Note: the PDK is modified. The flow below ran on ASAP7 with modified .lib files, in which the cells' delays, pin capacitances and power were randomly rescaled. The results are therefore not those of the original ASAP7. The other PDK files (.lef, .gds, wire RC) are unchanged.

--- src/rtl/gpmc_reg_bank.sv ---
// Host-visible register bank: ID, scratch, sticky events with mask/irq, last address,
// control and status words. One-cycle registered reads, zero output on miss for OR-combining.
module gpmc_reg_bank #(
   parameter int          ADDR_WIDTH = 16,
   parameter int          DATA_WIDTH = 16,
   parameter int unsigned BASE_ADDR  = 0,
   parameter int unsigned ID_VALUE   = 32'h0000_C10D,
   parameter int          N_CTRL     = 4,
   parameter int          N_STAT     = 4,
   parameter int          N_EVENTS   = 8
) (
   input  logic                         gpmc_clk,
   input  logic                         gpmc_reset,
   input  logic                         address_valid,
   input  logic [ADDR_WIDTH-1:0]        address,
   input  logic                         wr_en,
   input  logic [DATA_WIDTH-1:0]        wr_data,
   output logic [DATA_WIDTH-1:0]        rd_data,
   input  logic [N_STAT*DATA_WIDTH-1:0] stat_in,
   input  logic [N_EVENTS-1:0]          event_in,
   output logic [N_CTRL*DATA_WIDTH-1:0] ctrl_out,
   output logic [N_CTRL-1:0]            ctrl_wr_pulse,
   output logic                         irq
);

   localparam logic [ADDR_WIDTH-1:0] LP_BASE   = ADDR_WIDTH'(BASE_ADDR);
   localparam logic [DATA_WIDTH-1:0] LP_ID     = DATA_WIDTH'(ID_VALUE);
   localparam logic [DATA_WIDTH-1:0] LP_SCR_RV = DATA_WIDTH'(16'h1234);

   logic [DATA_WIDTH-1:0] r_rd_data;
   logic [DATA_WIDTH-1:0] r_scratch;
   logic [N_EVENTS-1:0]   r_event;
   logic [N_EVENTS-1:0]   r_mask;
   logic [DATA_WIDTH-1:0] r_last_addr;
   logic [DATA_WIDTH-1:0] r_ctrl [N_CTRL];
   logic [N_CTRL-1:0]     r_ctrl_wr_pulse;
   logic                  r_irq;
   logic                  r_av_prev;

   logic [ADDR_WIDTH-1:0] w_offset;
   logic [5:0]            w_off6;
   logic                  w_in_range;
   logic                  w_hit;
   logic [DATA_WIDTH-1:0] w_rd_val;
   logic                  w_sel_scratch;
   logic                  w_sel_event;
   logic                  w_sel_mask;
   logic [N_CTRL-1:0]     w_sel_ctrl;
   logic [N_EVENTS-1:0]   w_clr;

   // Addresses below the base wrap to large offsets and fall out of range.
   assign w_offset   = address - LP_BASE;
   assign w_off6     = w_offset[5:0];
   assign w_in_range = (w_offset < ADDR_WIDTH'(64)) && !w_offset[0];

   always_comb begin
      w_hit         = 1'b0;
      w_rd_val      = '0;
      w_sel_scratch = 1'b0;
      w_sel_event   = 1'b0;
      w_sel_mask    = 1'b0;
      w_sel_ctrl    = '0;
      if (w_in_range) begin
         case (w_off6)
            6'h00: begin w_hit = 1'b1; w_rd_val = LP_ID; end
            6'h02: begin w_hit = 1'b1; w_rd_val = r_scratch; w_sel_scratch = 1'b1; end
            6'h04: begin w_hit = 1'b1; w_rd_val = DATA_WIDTH'(r_event); w_sel_event = 1'b1; end
            6'h06: begin w_hit = 1'b1; w_rd_val = DATA_WIDTH'(r_mask); w_sel_mask = 1'b1; end
            6'h08: begin w_hit = 1'b1; w_rd_val = r_last_addr; end
            default: begin
               for (int i = 0; i < N_CTRL; i++) begin
                  if (w_off6 == 6'(16 + 2 * i)) begin
                     w_hit         = 1'b1;
                     w_rd_val      = r_ctrl[i];
                     w_sel_ctrl[i] = 1'b1;
                  end
               end
               for (int i = 0; i < N_STAT; i++) begin
                  if (w_off6 == 6'(32 + 2 * i)) begin
                     w_hit    = 1'b1;
                     w_rd_val = stat_in[i*DATA_WIDTH +: DATA_WIDTH];
                  end
               end
            end
         endcase
      end
   end

   assign w_clr = (wr_en && w_sel_event) ? wr_data[N_EVENTS-1:0] : '0;

   always_ff @(posedge gpmc_clk) begin
      if (gpmc_reset) begin
         r_rd_data       <= '0;
         r_scratch       <= LP_SCR_RV;
         r_event         <= '0;
         r_mask          <= '0;
         r_last_addr     <= '0;
         r_ctrl_wr_pulse <= '0;
         r_irq           <= 1'b0;
         r_av_prev       <= 1'b1;
         for (int i = 0; i < N_CTRL; i++) r_ctrl[i] <= '0;
      end else begin
         r_rd_data       <= (address_valid && w_hit) ? w_rd_val : '0;
         r_av_prev       <= address_valid;
         r_ctrl_wr_pulse <= wr_en ? w_sel_ctrl : '0;
         // Set wins over a same-cycle write-1-to-clear.
         r_event         <= (r_event & ~w_clr) | event_in;
         r_irq           <= |(r_event & r_mask);
         if (address_valid && !r_av_prev) r_last_addr <= DATA_WIDTH'(address);
         if (wr_en && w_sel_scratch) r_scratch <= wr_data;
         if (wr_en && w_sel_mask) r_mask <= wr_data[N_EVENTS-1:0];
         for (int i = 0; i < N_CTRL; i++) begin
            if (wr_en && w_sel_ctrl[i]) r_ctrl[i] <= wr_data;
         end
      end
   end

   always_comb begin
      ctrl_out = '0;
      for (int i = 0; i < N_CTRL; i++) ctrl_out[i*DATA_WIDTH +: DATA_WIDTH] = r_ctrl[i];
   end

   assign rd_data       = r_rd_data;
   assign ctrl_wr_pulse = r_ctrl_wr_pulse;
   assign irq           = r_irq;

endmodule

--- config.mk ---
export PLATFORM = asap7
export DESIGN_NAME = gpmc_reg_bank
export DESIGN_NICKNAME = d
export VERILOG_FILES = /design/src/rtl/gpmc_reg_bank.sv
export SDC_FILE = /design/constraint.sdc
export NUM_CORES = 1
export LEC_CHECK = 0
export BC_NLDM_LIB_FILES = /design/modified/asap7sc7p5t_AO_RVT_FF_nldm_211120.lib /design/modified/asap7sc7p5t_INVBUF_RVT_FF_nldm_220122.lib /design/modified/asap7sc7p5t_OA_RVT_FF_nldm_211120.lib /design/modified/asap7sc7p5t_SIMPLE_RVT_FF_nldm_211120.lib /design/modified/asap7sc7p5t_SEQ_RVT_FF_nldm_220123.lib
export BUFFER_PORTS_ARGS = -buffer_cell BUFx2_ASAP7_75t_R
export CELL_PAD_IN_SITES_DETAIL_PLACEMENT = 0
export CELL_PAD_IN_SITES_GLOBAL_PLACEMENT = 1
export CORE_AREA = 1 1 18.3 15.1
export CORNER = BC
export CTS_BUF_LIST = BUFx4_ASAP7_75t_R BUFx8_ASAP7_75t_R BUFx16f_ASAP7_75t_R
export CTS_CLUSTER_SIZE = 14
export DETAILED_ROUTE_END_ITERATION = 12
export DIE_AREA = 0 0 19.3 16.1
export PLACE_DENSITY = 0.89
export REMOVE_ABC_BUFFERS = 1
export SLEW_MARGIN = 10
export SYNTH_ARGS = -nofsm -noshare
export SYNTH_HDL_FRONTEND = slang
export SYNTH_SLANG_ARGS = --single-unit
--- constraint.sdc ---
# times in ps, capacitances in fF
create_clock -name gpmc_clk -period 435 [get_ports gpmc_clk]
set_input_delay 87 -clock gpmc_clk [delete_from_list [all_inputs] [get_ports gpmc_clk]]
set_output_delay 87 -clock gpmc_clk [all_outputs]
set_load 5 [all_outputs]
--- asap7_excerpts/config.mk ---
# From asap7/config.mk (excerpt)
# The design's config.mk overrides what is set with ?=.
export DONT_USE_CELLS          = *x1p*_ASAP7* *xp*_ASAP7*
export DONT_USE_CELLS          += SDF* ICG*
export MIN_ROUTING_LAYER       ?= M2
export MIN_CLK_ROUTING_LAYER   ?= M4
export MAX_ROUTING_LAYER       ?= M7
--- asap7_excerpts/tech.lef ---
# From asap7/lef/asap7_tech_1x_201209.lef (excerpt)
LAYER M2
  TYPE ROUTING ;
  DIRECTION HORIZONTAL ;
  WIDTH 0.018 ;
  PITCH 0.045 0.036 ;
END M2
LAYER M3
  TYPE ROUTING ;
  DIRECTION VERTICAL ;
  PITCH 0.036 ;
  WIDTH 0.018 ;
END M3
LAYER M4
  TYPE ROUTING ;
  DIRECTION HORIZONTAL ;
  PITCH 0.048 ;
  WIDTH 0.024 ;
END M4
LAYER M5
  TYPE ROUTING ;
  DIRECTION VERTICAL ;
  PITCH 0.048 ;
  WIDTH 0.024 ;
END M5
LAYER M6
  TYPE ROUTING ;
  DIRECTION HORIZONTAL ;
  PITCH 0.064 ;
  WIDTH 0.032 ;
END M6
LAYER M7
  TYPE ROUTING ;
  DIRECTION VERTICAL ;
  PITCH 0.064 ;
  WIDTH 0.032 ;
  TYPE ROUTING ;
  DIRECTION VERTICAL ;
END M7
# From asap7/lef/asap7sc7p5t_28_R_1x_220121a.lef (excerpt)
SITE asap7sc7p5t
  CLASS CORE ;
  SIZE 0.054 BY 0.270 ;
END asap7sc7p5t
--- asap7_excerpts/setRC.tcl ---
# From asap7/setRC.tcl (excerpt)
# kohm/um and fF/um, for estimates until the routed wires are extracted.
set_layer_rc -layer M2 -resistance 4.62311E-02 -capacitance 1.84542E-01
set_layer_rc -layer M3 -resistance 3.63251E-02 -capacitance 1.53955E-01
set_layer_rc -layer M4 -resistance 2.03083E-02 -capacitance 1.89434E-01
set_layer_rc -layer M5 -resistance 1.93005E-02 -capacitance 1.71593E-01
set_layer_rc -layer M6 -resistance 1.18619E-02 -capacitance 1.76146E-01
set_layer_rc -layer M7 -resistance 1.25311E-02 -capacitance 1.47030E-01
set_wire_rc -signal -resistance 3.23151E-02 -capacitance 1.73323E-01
set_wire_rc -clock -resistance 5.13971E-02 -capacitance 1.44549E-01
--- asap7_excerpts/modified/cells.lib ---
/* modified .lib (not the original values) */
/* Excerpt of the modified library that the flow read. It holds, for a selection of cell families,
   the type with the most total area after synthesis. Some cells of the worst setup path after
   layout are included. Delay tables are given for some arcs of that path, cut to the rows and
   columns near its slews and loads. The other tables are samples, cut to their first index points.
   All files have the units and conditions of the first. Everything else is left out. */
/* /design/modified/asap7sc7p5t_AO_RVT_FF_nldm_211120.lib (modified) */
library (asap7sc7p5t_AO_RVT_FF_nldm_211120) {
  delay_model : table_lookup;
  capacitive_load_unit (1,ff);
  leakage_power_unit : "1pW";
  time_unit : "1ps";
  voltage_unit : "1V";
  input_threshold_pct_fall : 50;
  input_threshold_pct_rise : 50;
  nom_voltage : 0.77;
  output_threshold_pct_fall : 50;
  output_threshold_pct_rise : 50;
  slew_lower_threshold_pct_fall : 10;
  slew_lower_threshold_pct_rise : 10;
  slew_upper_threshold_pct_fall : 90;
  slew_upper_threshold_pct_rise : 90;
  lu_table_template (delay_template_7x7_x1) {
    variable_1 : input_net_transition;
    variable_2 : total_output_net_capacitance;
  }
  power_lut_template (power_template_7x7_x1) {
    variable_1 : input_transition_time;
    variable_2 : total_output_net_capacitance;
  }
  cell (AO21x2_ASAP7_75t_R) {
    area : 0.10206;
    leakage_power () {
      value : 152.122;
    }
    pin (Y) {
      direction : output;
      function : "(A1 * A2) + (B)";
      timing () {
        related_pin : "A2";
        timing_sense : positive_unate;
        timing_type : combinational;
        cell_rise (delay_template_7x7_x1) {
          index_1 ("80, 160, 320");
          index_2 ("1.44, 2.88, 5.76");
          values ( \
            "32.4964, 35.5717, 40.7853", \
            "39.6753, 43.0243, 48.3748", \
            "48.2162, 51.9962, 57.7859" \
          );
        }
      }
      internal_power () {
        related_pin : "B";
        when : "(!A1 * !A2)";
        rise_power (power_template_7x7_x1) {
          index_1 ("5, 10");
          index_2 ("1.44, 2.88");
          values ( \
            "0.151879, 0.159483", \
            "0.144185, 0.15003" \
          );
        }
      }
    }
    pin (A1) {
      direction : input;
      capacitance : 0.52669;
    }
    pin (A2) {
      direction : input;
      capacitance : 0.540224;
    }
    pin (B) {
      direction : input;
      capacitance : 0.540439;
    }
  }
}
/* /design/modified/asap7sc7p5t_INVBUF_RVT_FF_nldm_220122.lib (modified) */
library (asap7sc7p5t_INVBUF_RVT_FF_nldm_211120) {
  lu_table_template (delay_template_7x7_x1) {
    variable_1 : input_net_transition;
    variable_2 : total_output_net_capacitance;
  }
  cell (BUFx2_ASAP7_75t_R) {
    area : 0.0729;
    leakage_power () {
      value : 176.567;
    }
    pin (Y) {
      direction : output;
      function : "A";
    }
    pin (A) {
      direction : input;
      capacitance : 0.542419;
    }
  }
  cell (BUFx3_ASAP7_75t_R) {
    area : 0.08748;
    pin (Y) {
      direction : output;
      function : "A";
      timing () {
        related_pin : "A";
        timing_sense : positive_unate;
        timing_type : combinational;
        cell_fall (delay_template_7x7_x1) {
          index_1 ("10, 20, 40");
          index_2 ("11.52, 23.04, 46.08");
          values ( \
            "27.2629, 38.0799, 59.3867", \
            "30.95, 41.7583, 63.0426", \
            "36.8135, 47.6731, 68.9686" \
          );
        }
      }
    }
    pin (A) {
      direction : input;
      capacitance : 0.651902;
    }
  }
  cell (INVx1_ASAP7_75t_R) {
    area : 0.04374;
    leakage_power () {
      value : 76.9742;
    }
    pin (Y) {
      direction : output;
      function : "!A";
      timing () {
        related_pin : "A";
        timing_sense : negative_unate;
        timing_type : combinational;
        cell_rise (delay_template_7x7_x1) {
          index_1 ("5, 10, 20");
          index_2 ("0.72, 1.44");
          values ( \
            "6.48656, 8.95298", \
            "8.33247, 11.0532", \
            "10.9448, 14.5588" \
          );
        }
      }
    }
    pin (A) {
      direction : input;
      capacitance : 0.64953;
    }
  }
}
/* /design/modified/asap7sc7p5t_OA_RVT_FF_nldm_211120.lib (modified) */
library (asap7sc7p5t_OA_RVT_FF_nldm_211120) {
  lu_table_template (delay_template_7x7_x1) {
    variable_1 : input_net_transition;
    variable_2 : total_output_net_capacitance;
  }
  power_lut_template (power_template_7x7_x1) {
    variable_1 : input_transition_time;
    variable_2 : total_output_net_capacitance;
  }
  cell (OA211x2_ASAP7_75t_R) {
    area : 0.11664;
    leakage_power () {
      value : 174.693;
    }
    pin (Y) {
      direction : output;
      function : "(A1 * B * C) + (A2 * B * C)";
      timing () {
        related_pin : "A1";
        timing_sense : positive_unate;
        timing_type : combinational;
        cell_rise (delay_template_7x7_x1) {
          index_1 ("5, 10");
          index_2 ("1.44, 2.88, 5.76");
          values ( \
            "24.0052, 27.5819, 33.4894", \
            "25.7656, 29.2237, 35.1596" \
          );
        }
      }
      internal_power () {
        related_pin : "C";
        when : "(!A1 * A2 * B)";
        rise_power (power_template_7x7_x1) {
          index_1 ("5, 10, 20");
          index_2 ("1.44, 2.88");
          values ( \
            "0.166891, 0.171254", \
            "0.165343, 0.169559", \
            "0.163422, 0.166983" \
          );
        }
      }
    }
    pin (A1) {
      direction : input;
      capacitance : 0.459991;
    }
    pin (A2) {
      direction : input;
      capacitance : 0.484856;
    }
    pin (B) {
      direction : input;
      capacitance : 0.371464;
    }
    pin (C) {
      direction : input;
      capacitance : 0.380172;
    }
  }
}
/* /design/modified/asap7sc7p5t_SIMPLE_RVT_FF_nldm_211120.lib (modified) */
library (asap7sc7p5t_SIMPLE_RVT_FF_nldm_250407) {
  lu_table_template (delay_template_7x7) {
    variable_1 : input_net_transition;
    variable_2 : total_output_net_capacitance;
  }
  cell (AND5x1_ASAP7_75t_R) {
    area : 0.11664;
    cell_leakage_power : 142.81;
    leakage_power () {
      value : 142.81;
    }
    pin (Y) {
      direction : output;
      function : "(A * B * C * D * E)";
      timing () {
        related_pin : "A";
        timing_sense : positive_unate;
        timing_type : combinational;
        cell_rise (delay_template_7x7) {
          index_1 ("5, 10, 20");
          index_2 ("5.76, 11.52");
          values ( \
            "49.9091, 70.4626", \
            "51.3948, 71.9338", \
            "54.6463, 75.2053" \
          );
        }
      }
    }
    pin (A) {
      direction : input;
      capacitance : 0.497887;
    }
    pin (B) {
      direction : input;
      capacitance : 0.458514;
    }
    pin (C) {
      direction : input;
      capacitance : 0.457271;
    }
    pin (D) {
      direction : input;
      capacitance : 0.456988;
    }
    pin (E) {
      direction : input;
      capacitance : 0.493156;
    }
  }
  cell (NAND2x1_ASAP7_75t_R) {
    area : 0.08748;
    cell_leakage_power : 159.92;
    leakage_power () {
      value : 159.92;
    }
    pin (Y) {
      direction : output;
      function : "(!A) + (!B)";
      timing () {
        related_pin : "A";
        timing_sense : negative_unate;
        timing_type : combinational;
        cell_rise (delay_template_7x7) {
          index_1 ("5, 10, 20");
          index_2 ("0.72, 1.44");
          values ( \
            "9.30593, 11.7086", \
            "11.2728, 13.6898", \
            "14.7532, 17.6291" \
          );
        }
      }
    }
    pin (A) {
      direction : input;
      capacitance : 1.03582;
    }
    pin (B) {
      direction : input;
      capacitance : 1.03733;
    }
  }
  cell (NOR2x1_ASAP7_75t_R) {
    area : 0.08748;
    cell_leakage_power : 102.755;
    leakage_power () {
      value : 102.755;
    }
    pin (Y) {
      direction : output;
      function : "(!A * !B)";
    }
    pin (A) {
      direction : input;
      capacitance : 1.28554;
    }
    pin (B) {
      direction : input;
      capacitance : 1.30294;
    }
  }
  cell (NOR2x2_ASAP7_75t_R) {
    area : 0.1458;
    pin (Y) {
      direction : output;
      function : "(!A * !B)";
      timing () {
        related_pin : "A";
        timing_sense : negative_unate;
        timing_type : combinational;
        cell_rise (delay_template_7x7) {
          index_1 ("20, 40, 80, 160");
          index_2 ("11.52, 23.04, 46.08");
          values ( \
            "32.4902, 52.8821, 93.498", \
            "38.6544, 59.4384, 100.161", \
            "47.8042, 71.647, 113.264", \
            "60.3691, 89.4098, 137.443" \
          );
        }
      }
    }
    pin (A) {
      direction : input;
      capacitance : 2.48781;
    }
    pin (B) {
      direction : input;
      capacitance : 2.62736;
    }
  }
  cell (OR3x1_ASAP7_75t_R) {
    area : 0.08748;
    cell_leakage_power : 139.061;
    leakage_power () {
      value : 139.061;
    }
    pin (Y) {
      direction : output;
      function : "(A) + (B) + (C)";
      timing () {
        related_pin : "C";
        timing_sense : positive_unate;
        timing_type : combinational;
        cell_fall (delay_template_7x7) {
          index_1 ("10, 20, 40, 80");
          index_2 ("0.72, 1.44");
          values ( \
            "36.5195, 41.0615", \
            "39.5333, 44.0544", \
            "44.0488, 48.7191", \
            "51.0978, 55.9591" \
          );
        }
      }
    }
    pin (A) {
      direction : input;
      capacitance : 0.62101;
    }
    pin (B) {
      direction : input;
      capacitance : 0.582528;
    }
    pin (C) {
      direction : input;
      capacitance : 0.613955;
    }
  }
}
/* /design/modified/asap7sc7p5t_SEQ_RVT_FF_nldm_220123.lib (modified) */
library (asap7sc7p5t_SEQ_RVT_FF_nldm_220123) {
  lu_table_template (delay_template_7x7) {
    variable_1 : input_net_transition;
    variable_2 : total_output_net_capacitance;
  }
  power_lut_template (passive_power_template_7x1) {
    variable_1 : input_transition_time;
  }
  cell (DFFHQNx1_ASAP7_75t_R) {
    area : 0.2916;
    leakage_power () {
      value : 310.438;
    }
    pin (QN) {
      direction : output;
      function : "IQN";
      timing () {
        related_pin : "CLK";
        timing_sense : non_unate;
        timing_type : rising_edge;
        cell_rise (delay_template_7x7) {
          index_1 ("5, 10");
          index_2 ("0.72, 1.44");
          values ( \
            "57.7209, 63.4174", \
            "60.4105, 66.039" \
          );
        }
      }
    }
    pin (CLK) {
      direction : input;
      capacitance : 0.50635;
      internal_power () {
        when : "(!D * !QN)";
        fall_power (passive_power_template_7x1) {
          index_1 ("5, 10");
          values ( \
            "0.832129, 0.825412" \
          );
        }
      }
    }
    pin (D) {
      direction : input;
      capacitance : 0.602709;
    }
    ff (IQN,IQNN) {
      clocked_on : "CLK";
      next_state : "!D";
    }
  }
}
(results with the modified .lib)
Cells and area after synthesis, for the excerpt's cell types
Instances and area: DFFHQNx1 (count 134, area of all instances 39.074 um^2); OA211x2 (count 110, area of all instances 12.830 um^2); AO21x2 (count 50, area of all instances 5.103 um^2); INVx1 (count 111, area of all instances 4.855 um^2); BUFx2 (count 66, area of all instances 4.811 um^2); NAND2x1 (count 55, area of all instances 4.811 um^2); OR3x1 (count 18, area of all instances 1.575 um^2); BUFx3 (count 17, area of all instances 1.487 um^2); NOR2x1 (count 14, area of all instances 1.225 um^2); AND5x1 (count 6, area of all instances 0.700 um^2); NOR2x2 (count 2, area of all instances 0.292 um^2); other types (28) (count 197, area of all instances 24.917 um^2); total (count 780, area of all instances 101.681 um^2).

Worst setup path after layout, arc by arc
Loads are pin plus wire capacitance. Wire resistance can move a delay away from a plain table lookup.

Path kind: input -> register. Arrival at the input port: 87.0 ps.

Arcs: BUFx2 (arc A->Y, edges fall->fall, wire delay to the input 0.0 ps, slew at the input 0.2 ps, fanout 13, load capacitance 10.48 fF, arc delay 26.5 ps, arrival at the output 113.5 ps); OR5x1 (arc A->Y, edges fall->fall, wire delay to the input 3.2 ps, slew at the input 38.8 ps, fanout 1, load capacitance 1.22 fF, arc delay 62.3 ps, arrival at the output 179.1 ps); OR3x1 (arc C->Y, edges fall->fall, wire delay to the input 0.2 ps, slew at the input 25.4 ps, fanout 2, load capacitance 1.30 fF, arc delay 44.4 ps, arrival at the output 223.7 ps); OR2x2 (arc B->Y, edges fall->fall, wire delay to the input 0.1 ps, slew at the input 21.4 ps, fanout 5, load capacitance 5.11 fF, arc delay 47.0 ps, arrival at the output 270.8 ps); BUFx3 (arc A->Y, edges fall->fall, wire delay to the input 0.4 ps, slew at the input 31.5 ps, fanout 41, load capacitance 29.02 fF, arc delay 40.5 ps, arrival at the output 311.7 ps); NOR2x2 (arc A->Y, edges fall->rise, wire delay to the input 5.0 ps, slew at the input 71.7 ps, fanout 17, load capacitance 14.36 fF, arc delay 50.6 ps, arrival at the output 367.3 ps); AO21x2 (arc A2->Y, edges rise->rise, wire delay to the input 2.7 ps, slew at the input 81.2 ps, fanout 1, load capacitance 0.88 fF, arc delay 31.4 ps, arrival at the output 401.3 ps).

Arrival: 401.4 ps. Required time: 503.1 ps. Setup slack: 101.7 ps.

(results with the modified .lib)
==> flow_metrics.tcl <==
set metrics [dict create \
    status "finished clean" \
    route.m4.wl_um 513 \
    grt-ovfl-total 0 \
    grt_pass1_vias 7311 \
    synthAdderAreaFrac 0 \
    reg2reg_from "r_av_prev$_SDFF_PP1_" \
    clk_latency_ps 91 \
    numPlacedInstances 994 \
    wl_m2_mm 1.10 \
    yosysSeqAreaShare 0.384 \
    synth_xor_xnor_area_share 0 \
    p_switching_w 0.000271 \
    synth_comb_area_leader "compound AO/OA/AOI/OAI gates" \
    yosys_most_used_dff "DFFHQNx1" \
    place_congestion 0.597 \
    core-area_um2 237 \
    fin_worst_skew_ps 5.41 \
    seqPwrFrac 0.478 \
    ant_nets 0 \
    cp.required_ps 503 \
    final_cells 1026 \
    power_w 0.00113 \
    die_area_um2 311 \
    fin_nets 1019 \
    start_kind "input port" \
    ctsResizeCount 0 \
    grt_pass1_wl_mm 4.29 \
    ys_types 39 \
    intPower_w 0.000860 \
    cts_inserted_buffers 17 \
    synth-seq-cells 134 \
    synth_compound_area_frac 0.339 \
    slew_headroom 0.611 \
    synth_simple_gate_area_frac 0.133 \
    r2r-end "r_last_addr[15]$_SDFFE_PP0P_" \
    io_pins 193 \
    area_growth_pct 15.8 \
    grt_max_degree 45 \
    ys_warn_count 1 \
    critPathKind "in2reg" \
    worstHoldStart "event_in[5]" \
    rows 51 \
    cts_hold_buf 0 \
    drc 0 \
    root_buffer "BUFx4" \
    holdPathStages 2 \
    rrSetupSlack_ps 206 \
    drive_above_1_share 0.518 \
    min_path_type "in2reg" \
    reg2reg_depth 3 \
    end_kind "flip-flop" \
    wl_mm 3.00 \
    pwr-share-comb 0.057 \
    synthCells 780 \
    clk_path_buf_depth 2 \
    crit_arrival_ps 401 \
    holdPathEnd "r_event[5]$_SDFF_PP0_" \
    clock_sinks 134 \
    wl_m3_mm 1.28 \
    num_vias 8369 \
    fill_cells 1234 \
    portBuffers 192 \
    drt-initial-drc-count 198 \
    grt_setup_unrepaired "no" \
    path_clk_slew_ps 13 \
    synth.avg_cell_area_um2 0.130 \
    power_switching_share 0.240 \
    vdd_ir_drop_max_mv 4.15 \
    dpl.hpwl_mm 2.17 \
    first_pass_iters 4 \
    ys_async_sr_fraction 0 \
    start_util 0.429 \
    period_share 0.766 \
    cts_setup_buffers 0 \
    vias_per_cell 8.16 \
    finalMaxSlewViolations 0 \
    cp_max_fo 41 \
    htree_levels 4 \
    powerDensity_nw_per_um2 9600 \
    setup_viol 0 \
    hold_viol_final 0 \
    tightest_slew_ps 125 \
    fmax_mhz 3000 \
    p_leak_nw 151 \
    die_x_um 19.3 \
    grt_use_total 0.114 \
    clkPwrFrac 0.465 \
    cts_tree "done" \
    num_antenna_cells 0 \
    min_period_ps 333 \
    drv_cap 0 \
    synthesis.area_um2 102 \
    fp.dieH_um 16.1 \
    wl_per_cell_um 2.92 \
]
==> Yosys cell counts, types with 11 or more instances <==
cell,n,area [um^2]
BUFx2,66,4.81
AO32x1,17,1.98
OA211x2,110,12.8
BUFx3,17,1.49
OA22x2,11,1.60
AO21x2,50,5.10
OA21x2,18,1.84
OR4x1,12,1.22
OA222x2,14,2.45
DFFHQNx1,134,39.1
INVx1,111,4.86
OR3x1,18,1.57
NAND2x1,55,4.81
AO21x1,25,2.19
OR2x2,11,0.962
AOI21x1,14,1.63
NOR2x1,14,1.22
==> sequential cells by signal, summed over array words and instances, names as in the netlist <==
| signal | cells |
|---|---|
| r_av_prev | 1 |
| rd_data | 16 |
| r_event | 8 |
| irq | 1 |
| r_last_addr | 16 |
| r_ctrl | 64 |
| r_scratch | 16 |
| r_mask | 8 |
| ctrl_wr_pulse | 4 |
==> worst max-delay path: stages <==
cell	delay, ps
BUFx2	26
OR5x1	62
OR3x1	44
OR2x2	47
BUFx3	40
NOR2x2	51
AO21x2	31
==> power by group through the flow <==
| stage | sequential (W) | combinational (W) | clock [W] |
|---|---|---|---|
| 2_1_floorplan | 0.000557 | 0.0000307 | 0 |
| 3_3_place_gp | 0.000558 | 0.0000639 | 0 |
| 3_5_place_dp | 0.000558 | 0.0000638 | 0 |
| 4_1_cts | 0.000541 | 0.0000641 | 0.000525 |
| 5_1_grt | 0.000540 | 0.0000674 | 0.000543 |
| 6_report | 0.000540 | 0.0000648 | 0.000525 |
==> worst max path at each step <==
| stage | startpoint | to | slack, ps |
|---|---|---|---|
| 2_1_floorplan | gpmc_reset | r_ctrl[0][0]$_SDFFCE_PN0P_ | -2 |
| 3_3_place_gp | address[0] | r_ctrl[1][11]$_SDFFCE_PN0P_ | 12 |
| 3_5_place_dp | address[0] | r_ctrl[1][3]$_SDFFCE_PN0P_ | 10 |
| 4_1_cts | address[0] | r_ctrl[1][8]$_SDFFCE_PN0P_ | 107 |
| 5_1_grt | address[0] | r_ctrl[1][8]$_SDFFCE_PN0P_ | 98 |
| 6_report | address[0] | r_ctrl[1][8]$_SDFFCE_PN0P_ | 102 |
==> routing by layer <==
layer	vias up	global-route usage	part of all wire
M4	99	0.0576	0.17
M6	0	0	0
M7	-	0	0
M2	4437	0.273	0.37
M3	813	0.202	0.43
M1	3020	-	-
M5	0	0.0308	0.037
==> area by class of cell <==
type,count,area [um^2],area share
inverter,111,4.87,0.0414
sequential,134,39.1,0.332
multi-input combinational,433,48.0,0.408
clock buffer,20,5.69,0.0483
timing repair buffer,214,16.2,0.137
clock inverter,12,0.948,0.00805
tap,102,2.97,0.0253
==> through the flow <==
| stage | setup slack, ps | cell area, um^2 | util | hold slack [ps] | setup TNS (ps) |
|---|---|---|---|---|---|
| after floorplan | -1.58 | 91.9 | - | 69.0 | -43.5 |
| after global placement | 12.0 | 111 | 0.468 | 70.8 | 0 |
| after detailed placement | 10.4 | 111 | 0.468 | 71.2 | 0 |
| after CTS | 107 | 118 | 0.496 | 5.60 | 0 |
| after global routing | 97.8 | 118 | 0.496 | 3.90 | 0 |
| final | 102 | 118 | 0.496 | 7.77 | 0 |
==> placed cells by master (no fill, tap or decap), types with 16 or more instances in the layout <==
| master | n |
|---|---|
| AO21x1 | 25 |
| AO21x2 | 50 |
| DFFHQNx1 | 134 |
| BUFx2 | 192 |
| OA21x2 | 18 |
| OA211x2 | 110 |
| BUFx16f | 16 |
| OR3x1 | 18 |
| AO32x1 | 17 |
| BUFx3 | 18 |
| NAND2x1 | 55 |
| INVx1 | 110 |
==> cells by family after synthesis <==
group,count (synthesis)
AO/OA/AOI/OAI,290
buffers and inverters,213
flip-flops,134
AND/OR/NAND/NOR,143
Power figures use the tool's default switching activity.
